$ cat src/rtl/cpu_seq_ctrl_if.sv
// cpu_seq_ctrl_if: control bundle between the instruction sequencer and the datapath.
// Datapath side (master) drives run/opcode/zero; the sequencer (slave) drives
// the load enables, mux selects, ALU opcode, memory strobes and debug status.
interface cpu_seq_ctrl_if #(parameter int CNT_W = 16);
    logic             run;
    logic [3:0]       opcode;
    logic             zero;
    logic             pc_en;
    logic             pc_sel;
    logic             ir_en;
    logic             acc_en;
    logic             addr_sel;
    logic             mem_rd;
    logic             mem_we;
    logic [2:0]       alu_op;
    logic             halted;
    logic [2:0]       state;
    logic [CNT_W-1:0] instr_cnt;

    modport master (
        output run, opcode, zero,
        input  pc_en, pc_sel, ir_en, acc_en, addr_sel, mem_rd, mem_we,
        input  alu_op, halted, state, instr_cnt
    );

    modport slave (
        input  run, opcode, zero,
        output pc_en, pc_sel, ir_en, acc_en, addr_sel, mem_rd, mem_we,
        output alu_op, halted, state, instr_cnt
    );
endinterface

$ cat src/rtl/cpu_seq_ctrl.sv
// cpu_seq_ctrl: fetch/decode/execute sequencer for the accumulator CPU.
// Ports: clk (rising-edge clock), clr_n (async active-low reset),
//        bus (slave side of cpu_seq_ctrl_if: run/opcode/zero in; PC/IR/ACC
//        enables, pc_sel, addr_sel, mem_rd/mem_we, alu_op, halted, state,
//        retired-instruction counter instr_cnt out).
module cpu_seq_ctrl #(
    parameter int CNT_W = 16
) (
    input logic         clk,
    input logic         clr_n,
    cpu_seq_ctrl_if.slave bus
);
    typedef enum logic [2:0] {
        IDLE   = 3'd0,
        FETCH  = 3'd1,
        DECODE = 3'd2,
        EXEC   = 3'd3,
        HALT   = 3'd4
    } state_t;

    localparam logic [3:0] OP_LDA = 4'h1, OP_STA = 4'h2, OP_ADD = 4'h3, OP_SUB = 4'h4,
                           OP_JMP = 4'h5, OP_JZ  = 4'h6, OP_AND = 4'h7, OP_OR  = 4'h8,
                           OP_HLT = 4'hF;

    state_t           cur, nxt;
    logic             retire;
    logic [CNT_W-1:0] cnt;
    logic             is_nop, is_mem_alu;

    // NOP plus the undefined codes 9..E finish in DECODE
    assign is_nop     = (bus.opcode == 4'h0) || (bus.opcode >= 4'h9 && bus.opcode <= 4'hE);
    assign is_mem_alu = bus.opcode inside {OP_LDA, OP_ADD, OP_SUB, OP_AND, OP_OR};

    always_ff @(posedge clk or negedge clr_n) begin
        if (!clr_n) begin
            cur <= IDLE;
            cnt <= '0;
        end else begin
            cur <= nxt;
            if (retire) cnt <= cnt + 1'b1;
        end
    end

    always_comb begin
        nxt          = IDLE;
        retire       = 1'b0;
        bus.pc_en    = 1'b0;
        bus.pc_sel   = 1'b0;
        bus.ir_en    = 1'b0;
        bus.acc_en   = 1'b0;
        bus.addr_sel = 1'b0;
        bus.mem_rd   = 1'b0;
        bus.mem_we   = 1'b0;
        bus.alu_op   = 3'b000;
        bus.halted   = 1'b0;
        case (cur)
            IDLE: nxt = bus.run ? FETCH : IDLE;
            FETCH: begin
                bus.mem_rd = 1'b1;
                bus.ir_en  = 1'b1;
                nxt        = DECODE;
            end
            DECODE: begin
                bus.pc_en = 1'b1;
                retire    = (bus.opcode == OP_HLT) || is_nop;
                nxt       = (bus.opcode == OP_HLT) ? HALT :
                            is_nop ? (bus.run ? FETCH : IDLE) : EXEC;
            end
            EXEC: begin
                bus.addr_sel = 1'b1;
                bus.mem_rd   = is_mem_alu;
                bus.acc_en   = is_mem_alu;
                bus.alu_op   = (bus.opcode == OP_ADD) ? 3'b001 :
                               (bus.opcode == OP_SUB) ? 3'b010 :
                               (bus.opcode == OP_AND) ? 3'b011 :
                               (bus.opcode == OP_OR)  ? 3'b100 : 3'b000;
                bus.mem_we   = (bus.opcode == OP_STA);
                bus.pc_sel   = (bus.opcode == OP_JMP) || (bus.opcode == OP_JZ);
                bus.pc_en    = (bus.opcode == OP_JMP) || ((bus.opcode == OP_JZ) && bus.zero);
                retire       = 1'b1;
                nxt          = bus.run ? FETCH : IDLE;
            end
            HALT: begin
                bus.halted = 1'b1;
                nxt        = bus.run ? HALT : IDLE;
            end
            default: nxt = IDLE;
        endcase
    end

    assign bus.state     = cur;
    assign bus.instr_cnt = cnt;
endmodule

$ cat src/flat_wrapper.sv
// flat-port wrapper written by rule: the top's interface ports become plain ports
module cpu_seq_ctrl_flat 
#(
    parameter int CNT_W = 16
)
  (clk, clr_n, bus_run, bus_opcode, bus_zero, bus_pc_en, bus_pc_sel, bus_ir_en, bus_acc_en, bus_addr_sel, bus_mem_rd, bus_mem_we, bus_alu_op, bus_halted, bus_state, bus_instr_cnt);
  cpu_seq_ctrl_if #(.CNT_W(CNT_W)) bus_i ();
  input logic clk;
  input logic clr_n;
  input wire logic [$bits(bus_i.run)-1:0] bus_run;
  input wire logic [$bits(bus_i.opcode)-1:0] bus_opcode;
  input wire logic [$bits(bus_i.zero)-1:0] bus_zero;
  output wire logic [$bits(bus_i.pc_en)-1:0] bus_pc_en;
  output wire logic [$bits(bus_i.pc_sel)-1:0] bus_pc_sel;
  output wire logic [$bits(bus_i.ir_en)-1:0] bus_ir_en;
  output wire logic [$bits(bus_i.acc_en)-1:0] bus_acc_en;
  output wire logic [$bits(bus_i.addr_sel)-1:0] bus_addr_sel;
  output wire logic [$bits(bus_i.mem_rd)-1:0] bus_mem_rd;
  output wire logic [$bits(bus_i.mem_we)-1:0] bus_mem_we;
  output wire logic [$bits(bus_i.alu_op)-1:0] bus_alu_op;
  output wire logic [$bits(bus_i.halted)-1:0] bus_halted;
  output wire logic [$bits(bus_i.state)-1:0] bus_state;
  output wire logic [$bits(bus_i.instr_cnt)-1:0] bus_instr_cnt;
  assign bus_i.run = bus_run;
  assign bus_i.opcode = bus_opcode;
  assign bus_i.zero = bus_zero;
  assign bus_pc_en = bus_i.pc_en;
  assign bus_pc_sel = bus_i.pc_sel;
  assign bus_ir_en = bus_i.ir_en;
  assign bus_acc_en = bus_i.acc_en;
  assign bus_addr_sel = bus_i.addr_sel;
  assign bus_mem_rd = bus_i.mem_rd;
  assign bus_mem_we = bus_i.mem_we;
  assign bus_alu_op = bus_i.alu_op;
  assign bus_halted = bus_i.halted;
  assign bus_state = bus_i.state;
  assign bus_instr_cnt = bus_i.instr_cnt;
  cpu_seq_ctrl #(.CNT_W(CNT_W)) u_core (.clk(clk), .clr_n(clr_n), .bus(bus_i));
endmodule
$ cat config.mk
export PLATFORM = ihp-sg13g2
export DESIGN_NAME = cpu_seq_ctrl_flat
export DESIGN_NICKNAME = d
export VERILOG_FILES = /design/src/rtl/cpu_seq_ctrl_if.sv /design/src/rtl/cpu_seq_ctrl.sv /design/src/flat_wrapper.sv
export SDC_FILE = /design/constraint.sdc
export NUM_CORES = 1
export LEC_CHECK = 0
export ABC_AREA = 0
export BUFFER_PORTS_ARGS = -buffer_cell sg13g2_buf_2
export CORE_MARGIN = 24
export CORE_UTILIZATION = 46
export DETAILED_ROUTE_END_ITERATION = 8
export GPL_ROUTABILITY_DRIVEN = 0
export GPL_TIMING_DRIVEN = 1
export PLACE_DENSITY = 0.75
export RECOVER_POWER = 100
export SLEW_MARGIN = 20
export SYNTH_ARGS = -nofsm -noshare
export SYNTH_HDL_FRONTEND = slang
export SYNTH_SLANG_ARGS = --single-unit
export TNS_END_PERCENT = 1
$ cat constraint.sdc
create_clock -name clk -period 0.8 [get_ports clk]
set_input_delay 0.04 -clock clk [delete_from_list [all_inputs] [get_ports clk]]
set_output_delay 0.04 -clock clk [all_outputs]
set_load 0.005 [all_outputs]
# Yosys cells after proc, flatten, opt, wreduce, memory -nomap -nowiden
# Cells that the tools add are included.
[word_totals] regBits=19 inputBits=8 out_inout_bits=30 elab_cells=47
[op_classes] n_addsub=1 n_lt_le_gt_ge=2 eq_ne=13 muxes=19 reduce_logical=10
[op_table] operator="3-bit two-way mux" count=8
[op_table] operator="16-bit by 1-bit adder with 16-bit output (second input constant)" count=1
[op_table] operator="4-bit by 3-bit == test with 1-bit output (second input constant)" count=4
[op_table] operator="3-bit case mux with 4 select lines" count=1
[op_table] operator="4-bit by 2-bit == test with 1-bit output (second input constant)" count=2
[op_table] operator="4-bit == test (second input constant)" count=2
[op_table] operator="1-bit two-way mux" count=7
[op_table] operator="3-bit by 2-bit == test with 1-bit output (second input constant)" count=2
[op_table] operator="1-bit case mux with 2 select lines" count=3
[op_table] operator="5-bit nonzero test" count=1
[op_table] operator="4-bit by 1-bit == test with 1-bit output (second input constant)" count=1
[op_table] operator="4-bit greater-or-equal comparator (second input constant)" count=1
[op_table] operator="4-bit less-or-equal comparator (second input constant)" count=1
[op_table] operator="4-bit zero test" count=1
[op_table] operator="1-bit logical OR" count=4
[op_table] operator="3-bit by 1-bit == test with 1-bit output (second input constant)" count=1
[op_table] operator="3-bit == test (second input constant)" count=1
[op_table] operator="3-bit zero test" count=1
[op_table] operator="1-bit logical AND" count=2
[op_table] operator="2-bit OR reduction" count=1

# Depth between registers and ports, before layout
# Gate-level depths: netlist of run 1.
[depth] depth_word=6 depth_mapped=7 ltp_nobuf=4

# Worst setup path before layout of run 1
# Ideal clock, no wire load.
[synth_path] path_type="flip-flop to flip-flop" start="register u_core.cnt[7] (netlist: u_core.bus.instr_cnt[7])" end="register u_core.cnt[14] (netlist: u_core.bus.instr_cnt[14])" setup_time_ps=123 arrival_ps=838 t_required_ps=677 slack_ps=-161 stages_incl_launch_ff=5 path_buffers=0 period_less_slack_ps=961 cell_sequence="dfrbpq_1 -> nand3_1 -> nor4_1 -> nand4_1 -> xnor2_1"
[synth_between] elab_chain_len=1
[synth_lines] item="start, declared" line="cpu_seq_ctrl.sv:27" text="logic [CNT_W-1:0] cnt;"
[synth_lines] item="start signal, assigned" line="cpu_seq_ctrl.sv:40" text="if (retire) cnt <= cnt + 1'b1;"
[synth_lines] item="16-bit by 1-bit adder with 16-bit output" line="cpu_seq_ctrl.sv:40"
# Every way passes these cells.
# A chain may end at the register's enable or synchronous reset.

# Worst setup path in the final report of run 1
[layout_path] start="register u_core.cur[1] (netlist: u_core.bus.state[1])" end="output bus_pc_en"
[layout_between] elab_chain_len=2 word_cells_on_any_way=3 cone_classes="eq/ne: 2; mux: 1"
[layout_lines] item="start, declared" line="cpu_seq_ctrl.sv:25" text="state_t cur, nxt;"
[layout_lines] item="start signal, assigned" line="cpu_seq_ctrl.sv:39" text="cur <= nxt;"
[layout_lines] item="3-bit by 2-bit == test with 1-bit output" line="cpu_seq_ctrl.sv:56" text="case (cur)"
[layout_lines] item="1-bit case mux with 2 select lines (*)" line="cpu_seq_ctrl.sv:56"
[layout_lines] item="end, declared" line="flat_wrapper.sv:13" text="output wire logic [$bits(bus_i.pc_en)-1:0] bus_pc_en;"
# Every way passes the cells marked *; elsewhere a longest branch is shown, timed or not.

==> results.md, run 1 <==
- Status: finished with violations
- Failing checks: negative setup slack
- WP data arrival: 0.95 ns
- Pins over their fanout limit: 0
- Start of the worst register-to-register path: u_core.bus.instr_cnt[3]
- Fmax: 1020 MHz
- Mapped Cells: 121
- Rel. slew slack: 91.7%
- CP Cell Sequence: inv_1 -> nor2_2 -> buf_8 -> buf_2 -> nand2_1 -> o21ai_1 -> buf_2
- FF-to-FF path depth: 4
- Leading cell types by total area after synthesis: dfrbpq_1, xnor2_1, nand4_1
- Layout Nets: 204
- Remaining DRCs: 0
- Final worst path period share: 123%
- Area grow syn2layout: 29.8%
- Largest net degree at the start of global routing: 9
- WHS Endpoint: u_core.bus.state[2]
- CP max-delay cell: dfrbpq_2
- Pwr Density: 1150 nW/um2
- Num CTS Buffers: 5
- Tmin final: 0.985 ns
- Total wire length: 4630 um
- Die X-Extent: 116 um
- All-Layer GR Usage: 4.98%
- CTS tree: done
- Total gr overflow: 0
- Critical path launch point type: register
- Die Y: 116 um
- DP Cell Count: 189
- Hold WS: 0.0518 ns
- Commonest non-fill, non-tap cell in the layout: buf_1
- Vias per cell: 5.54
- N_taps: 0
- Post-Layout Cell Count: 197
- Worst Hold Path Cells: 3
- # IOs: 38
- Seq/Total Area, Yosys: 44.4%
- Syn_nets: 129
- Setup violators final: 30
- Max Root-Sink Buffers: 2
- Post-DP HPWL: 3870 um
- Detailed-route via count: 1091
- Worst min-delay path class: input pin to register
- Crit path max fanout: 8
- Clock sinks: 19
- Synth warn: 1
- Cell Rows: 17
- Number of antenna violations at the first check in global routing: 0
- Combinational share of power: 36.0%
- Setup crit end kind: output pin
- CTS Root Cell: buf_2
- Starting density of the core: 48.6%
- Cell accounting for the most synthesized area: dfrbpq_1
- Final WS setup: -0.185 ns
- Share of post-route cells with drive strength above 1: 26.4%
- Drt first pass iters: 4
- Commonest cells after routing, fill and taps aside: buf_1, buf_2, xnor2_1, nand3_1, dfrbpq_1
- IO Port Bufs: 37
- H-tree levels: 2
- First-pass GRT wire length: 7560 um
- Mapped Area: 2100 um2
- RSZ-0062 raised after global routing: true
- N_diodes: 0
- Metal2 wire length: 2700 um
- Hold Fails Final Rpt: 0
- NetSw: 869 uW
- DR WL/cell: 23.5 um
- Sw Ratio: 27.8%
- Yosys top cell area share: 44.4%
- Top cell by count, worst path: buf_2
- DR WL Metal3: 1810 um
- Post-synth cell types: 30
- Max_cap viols: 0
- Max-slew violations: 0
- Die ar.: 13300 um2
- Initial DRC count: 61
- Hold wc startpoint: bus_run
- Worst vdd ir: 0.0104 V
- Flops & latches, synth: 19
- Clock Latency Late Sink: 0.19 ns
- R2r endpoint: u_core.bus.instr_cnt[15]
- Clock power frac: 11.7%
- Vias in the first global route: 1160
- Routed Antenna Nets: 0
- Slew at the pin closest to its max-slew limit: 0.209 ns
- Sequential share of power: 52.3%
- Setup CP Type: register to output pin
- Floorplan core area: 4320 um2
- FF-to-FF setup slack: -0.17 ns
- Leak pwr: 0.113 uW
- Metal4 routed WL: 99 um
- Reg clk slew, reported paths: 0.06 ns
- Internal: 2250 uW
- Mapped Avg Cell Area: 17.3 um2
- WP data required: 0.76 ns
- Slowest stage delay, CP: 0.21 ns
- Clock skew: 0.0100 ns
==> cell families (layout without fill, tap and decap cells) <==
family / after synthesis / count (layout) / synth area share (%)
AO/OA/AOI/OAI: 9 / 9 / 4.67
XOR/XNOR: 17 / 17 / 11.8
buffers and inverters: 14 / 90 / 9.00
flip-flops: 19 / 19 / 44.4
multiplexers: 5 / 5 / 4.41
AND/OR/NAND/NOR: 57 / 57 / 25.8
==> worst max-delay path: cells and delay by family, from the launching register on <==
family	cells	cell delay [ns]
buffers and inverters	4	0.35
flip-flops	1	0.21
AND/OR/NAND/NOR	2	0.14
AO/OA/AOI/OAI	1	0.05
==> metrics by stage <==
step | setup WS [ns] | power (uW) | cell area [um2] | TNS (ns) | util [%]
2_1_floorplan | -0.0920 | 2260 | 2150 | -1.16 | -
3_3_place_gp | -0.126 | 2750 | 2670 | -0.963 | 61.8
3_5_place_dp | -0.157 | 2790 | 2670 | -1.45 | 61.8
4_1_cts | -0.183 | 3170 | 2750 | -2.59 | 63.7
5_1_grt | -0.287 | 3310 | 2720 | -4.66 | 63.0
6_report | -0.185 | 3120 | 2720 | -2.52 | 63.0
==> timing repair <==
item | CTS | global route
setup buffers | 1 | 0
endpoints found under the setup margin | 30 | 30
pin swaps | 9 | 7
hold buffers | 0 | 0
endpoints found under the hold margin | 0 | 0
gates resized for setup | 6 | 4
==> Yosys cell counts <==
cell type	instances
buf_1	1
nor3_1	3
nor2b_1	1
nor2_2	1
a221oi_1	1
a22oi_1	2
xnor2_1	16
nor3_2	1
nand4_1	11
nand2b_1	1
a21oi_1	1
nand2_1	6
inv_1	8
buf_16	2
nor2_1	8
nand3_1	13
buf_2	1
nand3b_1	1
o21ai_1	3
buf_4	1
or2_1	1
dfrbpq_1	19
mux2_1	4
and2_1	4
mux2_2	1
buf_8	1
nor4_1	3
xor2_1	1
a21o_1	2
and3_1	3
==> per-layer routing <==
| metal | up-vias | track usage, % | part of all wire (%) |
|---|---|---|---|
| Metal5 | - | 0 | 0.41 |
| Metal1 | 590 | - | - |
| Metal2 | 484 | 13.2 | 58 |
| Metal3 | 15 | 7.42 | 39 |
| Metal4 | 2 | 0 | 2.1 |
==> area by class of cell <==
class | instances | area, um2
multi-input combinational | 88 | 1030
clock inverter | 1 | 5.44
timing repair buffer | 74 | 644
inverter | 8 | 43.5
clock buffer | 7 | 59.9
sequential | 19 | 943
fill | 237 | 1600
==> state kept, by name (all words and copies together) (netlist names) <==
signal / flops
u_core.bus.instr_cnt: 16
u_core.bus.state: 3
==> power by group through the flow <==
| stage | sequential (uW) | combinational (uW) | clock (uW) |
|---|---|---|---|
| 6_report | 1630 | 1120 | 366 |
| 3_5_place_dp | 1650 | 1140 | 0 |
| 5_1_grt | 1650 | 1250 | 414 |
| 4_1_cts | 1630 | 1160 | 377 |
| 2_1_floorplan | 1710 | 551 | 0 |
| 3_3_place_gp | 1640 | 1100 | 0 |
==> how the worst max path moves through the flow <==
stage | startpoint | endpoint | cells past startpoint
after floorplan | u_core.bus.state[0] | u_core.bus.instr_cnt[9] | 6
after global placement | u_core.bus.instr_cnt[10] | u_core.bus.instr_cnt[15] | 4
after detailed placement | u_core.bus.instr_cnt[10] | u_core.bus.instr_cnt[15] | 4
after CTS | u_core.bus.state[2] | bus_pc_en | 5
after global routing | u_core.bus.state[2] | bus_pc_en | 5
final | u_core.bus.state[1] | bus_pc_en | 7
(Power assumes the default switching activity.)
==> run 2: changes to the inputs <==
Settings changed: CORE_MARGIN 24 to 20.
==> run 2 against run 1 <==
Effect of this change:
- the run still ends with negative setup slack unresolved
- routed wire length increased by 1.8%
- total power increased by 5.7%
- global-route usage increased by 0.79 points
- first-iteration DRC count increased by 38%
- clock skew decreased by 0.00052 ns
- utilization increased by 2.2 points
- register-to-register slack got worse by 0.04 ns
- combinational power increased by 16%
- final cell count increased by 4.6%
- highest routed layer is now Metal4
- largest cell class unchanged
- sequential cell count unchanged
- sequential share of layout area decreased by 1.2 points
==> results.md, run 2 (synthesis results as in run 1) <==
- Detailed-route via count: 1141
- Slew at the pin closest to its max-slew limit: 0.235 ns
- Routed Antenna Nets: 0
- Initial DRC count: 84
- Total gr overflow: 0
- Share of post-route cells with drive strength above 1: 26.7%
- Final design utilization: 65.3%
- NetSw: 918 uW
- Total wire length: 4710 um
- Delay-heaviest family, CP: simple AND/OR/NAND/NOR gates
- FF-to-FF path depth: 4
- Clock sinks: 19
- Hold buffers post-CTS: 0
- RSZ-0062 raised after global routing: true
- H-tree levels: 2
- Hold Fails Final Rpt: 0
- Failing checks: negative setup slack
- Tmin final: 1.07 ns
- Post-Place Setup Slack: -0.216 ns
- Clock power frac: 11.3%
- Largest net degree at the start of global routing: 9
- Worst min-delay path class: input pin to register
- Placed standard-cell area: 2650 um2
- R2r endpoint: u_core.bus.instr_cnt[15]
- Total power: 3300 uW
- N_diodes: 0
- Die X-Extent: 108 um
- Starting density of the core: 48.6%
- Setup CP Type: register to output pin
- Setup crit end kind: output pin
- Clock Latency Late Sink: 0.20 ns
- Buf+Inv Stages, Crit Path: 2
- Combinational share of power: 39.3%
- Hold WS: 0.0427 ns
- Rel. slew slack: 90.6%
- Setup violators final: 31
- All-Layer GR Usage: 5.77%
- Design area: 2820 um2
- FF-to-FF setup slack: -0.21 ns
- Post-DP HPWL: 3670 um
- Cell Rows: 17
- CTS Root Cell: buf_2
- N_taps: 0
- Pwr Density: 1170 nW/um2
- Layout Nets: 213
- Crit path max fanout: 3
- Reg clk slew, reported paths: 0.07 ns
- Die ar.: 11600 um2
- # IOs: 38
- Leak pwr: 0.109 uW
- Commonest non-fill, non-tap cell in the layout: buf_1
- Worst Setup EP: bus_pc_en
- Remaining DRCs: 0
- Filler cell count: 235
- IO Port Bufs: 37
- Status: finished with violations
- Area grow syn2layout: 34.3%
- Worst vdd ir: 0.0189 V
- Levels on crit path: 6
- Clock skew: 0.00949 ns
- Number of antenna violations at the first check in global routing: 0
- Start of the worst register-to-register path: u_core.bus.instr_cnt[5]
- Final worst path period share: 134%
- Worst setup startpoint: u_core.bus.state[1]
- Internal: 2380 uW
- Num CTS Buffers: 5
- Final WS setup: -0.272 ns
- CP max-delay cell: dfrbpq_2
- Critical path launch point type: register
- Commonest cells after routing, fill and taps aside: buf_1, buf_2, xnor2_1, nand3_1, dfrbpq_1
- Max_cap viols: 0
- Die Y: 108 um
- First-pass GRT wire length: 7220 um
- Sw Ratio: 27.8%
- Largest register FFs: 16
- WP data required: 0.76 ns
- Pins over their fanout limit: 0
- DR WL/cell: 22.9 um
- Sequential share of power: 49.4%
- Floorplan core area: 4320 um2
- CTS tree: done
- CP Cell Sequence: buf_1 -> nand3b_1 -> nor2_2 -> nand2_2 -> o21ai_1 -> buf_2
- Vias per cell: 5.54
- Max Root-Sink Buffers: 2
- Fmax: 933 MHz
- Vias in the first global route: 1143
- Max-slew violations: 0
- Drt first pass iters: 4
- WP data arrival: 1.03 ns
- Slowest stage delay, CP: 0.21 ns
run 2: cell count changes in the layout (fill, tap and decap cells not counted), sizes merged:
cell,before,now
buf,81,90
run 2: worst min-delay path, cell delays in order:
cell,delay [ns]
buf_2,0.07
a22oi_1,0.06
nor3_1,0.04
run 2: how the worst min path moves through the flow:
stage	startpoint	to	slack (ns)	cells past startpoint
final	bus_run	u_core.bus.state[0]	0.04	3
after global routing	bus_run	u_core.bus.state[0]	0.04	3
after CTS	bus_run	u_core.bus.state[0]	0.04	3
after detailed placement	bus_run	u_core.bus.state[0]	0.25	3
after global placement	bus_run	u_core.bus.state[2]	0.25	3
after floorplan	clr_n	u_core.bus.instr_cnt[10]	0.14	0
run 2: final cells by class:
| type | count | area (um2) | share of cell area (%) |
|---|---|---|---|
| Sequential cell | 19 | 942 | 33.4 |
| Clock inverter | 1 | 5.44 | 0.193 |
| Clock buffer | 7 | 59.9 | 2.12 |
| Inverter | 8 | 45.4 | 1.61 |
| Multi-Input combinational cell | 88 | 1030 | 36.4 |
| Timing Repair Buffer | 83 | 740 | 26.3 |
run 2: what timing repair did:
| action | 4_1_cts | 5_1_grt |
|---|---|---|
| pin swaps | 18 | 6 |
| setup buffers | 4 | 3 |
| setup endpoints to repair | 29 | 29 |
| resized for setup | 10 | 8 |
run 2: stage by stage:
stage / TNS, ns / instances
floorplan: -1.16 / 121
CTS: -4.12 / 203
global placement: -1.22 / 191
global route: -7.16 / 206
detailed placement: -1.63 / 191
finish: -5.11 / 206
run 2: power by group through the flow:
stage	combinational [uW]	clock, uW	sequential (uW)
finish	1300	374	1630
global route	1420	419	1640
CTS	1170	380	1620
detailed placement	1080	0	1650
global placement	1050	0	1640
floorplan	551	0	1710
run 2: per-layer routing:
metal   vias to the layer above  wire length (um)  part of all wire (%)  global-route usage [%]
Metal1                      607                 -                     -                       -
Metal2                      505              2850                    60                    16.2
Metal3                       29              1740                    37                    7.93
Metal4                        0               133                   2.8                       0
Metal5                        -                 0                     0                       0
==> run 3: changes to the inputs <==
Settings changed: PLACE_DENSITY 0.75 to 0.78.
==> run 3 against run 2 <==
Effect of this change:
- die area unchanged
- sequential share of layout area grew 0.82 points
- the flow still finishes with violations (negative setup slack)
- clock-buffer cell count stayed put
- register-to-register slack better by 0.02 ns
- largest cell class unchanged
- highest routed layer unchanged
- critical path type unchanged
==> results.md, run 3 (synthesis results as in run 1) <==
- Remaining DRCs: 0
- Num CTS Buffers: 5
- Leak pwr: 0.109 uW
- Final worst path period share: 127%
- Number of antenna violations at the first check in global routing: 0
- FF-to-FF setup slack: -0.19 ns
- Cell Rows: 17
- DR WL/cell: 22.8 um
- Pins over their fanout limit: 0
- FF-to-FF path depth: 4
- Clock Latency Late Sink: 0.19 ns
- # IOs: 38
- Total wire length: 4500 um
- Worst min-delay path class: input pin to register
- H-tree levels: 2
- Initial DRC count: 56
- Rel. slew slack: 91.7%
- Max-slew violations: 0
- Filler cell count: 250
- R2r endpoint: u_core.bus.instr_cnt[15]
- Final WS setup: -0.219 ns
- Layout Nets: 204
- N_taps: 0
- Area grow syn2layout: 31.1%
- Largest register FFs: 16
- Floorplan core area: 4320 um2
- Die ar.: 11600 um2
- Failing checks: negative setup slack
- Vias in the first global route: 1111
- Setup violators final: 28
- Pwr Density: 1140 nW/um2
- Slew at the pin closest to its max-slew limit: 0.209 ns
- Largest net degree at the start of global routing: 9
- CTS Root Cell: buf_2
- Start of the worst register-to-register path: u_core.bus.instr_cnt[1]
- Status: finished with violations
- N_diodes: 0
- Hold buffers post-CTS: 0
- Max Root-Sink Buffers: 2
- Commonest cells after routing, fill and taps aside: buf_1, buf_2, xnor2_1, nand3_1, dfrbpq_1
- Design area: 2750 um2
- Post-DP HPWL: 3760 um
- Fmax: 981 MHz
- Starting density of the core: 48.6%
- Vias per cell: 5.54
- DP Cell Count: 187
- Clock sinks: 19
- IO Port Bufs: 37
- Share of post-route cells with drive strength above 1: 26.4%
- Placed standard-cell area: 2630 um2
- Clock skew: 0.0107 ns
- Hold wc startpoint: bus_run
- Tmin final: 1.02 ns
- Reg clk slew, reported paths: 0.06 ns
- First-pass GRT wire length: 7190 um
- Crit path max fanout: 2
- Max_cap viols: 0
- Post-Layout Cell Count: 197
- WHS Endpoint: u_core.bus.state[2]
- Commonest non-fill, non-tap cell in the layout: buf_1
- Hold Fails Final Rpt: 0
- Setup crit end kind: output pin
- Setup CP Type: register to output pin
- WP data arrival: 0.98 ns
- Detailed-route via count: 1092
- Total gr overflow: 0
- Critical path launch point type: register
- RSZ-0062 raised after global routing: true
- Die Y: 108 um
- Die X-Extent: 108 um
- CTS tree: done
- WP data required: 0.76 ns
- Worst vdd ir: 0.0104 V
- Drt first pass iters: 4
- Worst Hold Path Cells: 3
- Routed Antenna Nets: 0
- Final design utilization: 63.7%
- All-Layer GR Usage: 5.70%
==> run 3: cell types whose count changed in the layout (fill, tap and decap cells not counted) <==
cell | previous run | this run
buf_1 | 52 | 46
buf_2 | 32 | 29
nor2_1 | 6 | 7
nor2_2 | 3 | 2
nor3_1 | 1 | 0
nor3_2 | 3 | 4
==> run 3: per-stage QoR <==
stage	hold slack, ns	setup slack (ns)	setup TNS [ns]	total power (uW)
6_report	0.0637	-0.219	-4.00	3130
5_1_grt	0.0561	-0.305	-5.97	3330
4_1_cts	0.0562	-0.213	-4.07	3170
3_5_place_dp	0.256	-0.181	-1.59	2720
3_3_place_gp	0.250	-0.118	-1.11	2670
2_1_floorplan	0.137	-0.0920	-1.16	2260
==> run 3: worst max-delay path by stage <==
stage / slack, ns / start / to
floorplan: -0.09 / u_core.bus.state[0] / u_core.bus.instr_cnt[9]
global placement: -0.12 / u_core.bus.instr_cnt[10] / u_core.bus.instr_cnt[15]
detailed placement: -0.18 / u_core.bus.instr_cnt[1] / u_core.bus.instr_cnt[15]
CTS: -0.21 / u_core.bus.state[0] / bus_mem_we
global route: -0.31 / u_core.bus.state[0] / bus_mem_we
finish: -0.22 / u_core.bus.state[0] / bus_mem_we
==> run 3: what timing repair did <==
item | in CTS | in global routing
pin swaps | 9 | 3
setup buffers | 2 | 1
resized for setup | 9 | 5
endpoints found under the setup margin | 30 | 30
==> run 3: cell type report <==
| class | instances | area [um2] | area share [%] |
|---|---|---|---|
| Inverter | 8 | 45.4 | 1.65 |
| Clock buffer | 7 | 59.9 | 2.18 |
| Clock inverter | 1 | 5.44 | 0.198 |
| Timing Repair Buffer | 74 | 670 | 24.3 |
| Sequential cell | 19 | 942 | 34.2 |
| Multi-Input combinational cell | 88 | 1030 | 37.4 |
==> run 3: worst max-delay path: stages (launching register included) <==
cell	delay [ns]
dfrbpq_2	0.21
buf_8	0.07
nand3b_1	0.13
nor2_2	0.10
buf_2	0.10
and3_1	0.12
buf_2	0.08
==> run 3: report_power, final <==
part / internal, uW / total, uW / switching (uW)
Sequential: 1550 / 1630 / 77.8
Clock: 156 / 350 / 194
Combinational: 577 / 1160 / 579
Total: 2280 / 3130 / 851
==> run 3: routing by layer <==
layer / wire length (um) / up-vias / track usage [%]
Metal4: 82 / 0 / 0
Metal2: 2610 / 489 / 15.6
Metal1: - / 585 / -
Metal3: 1800 / 18 / 8.16
Metal5: 0 / - / 0
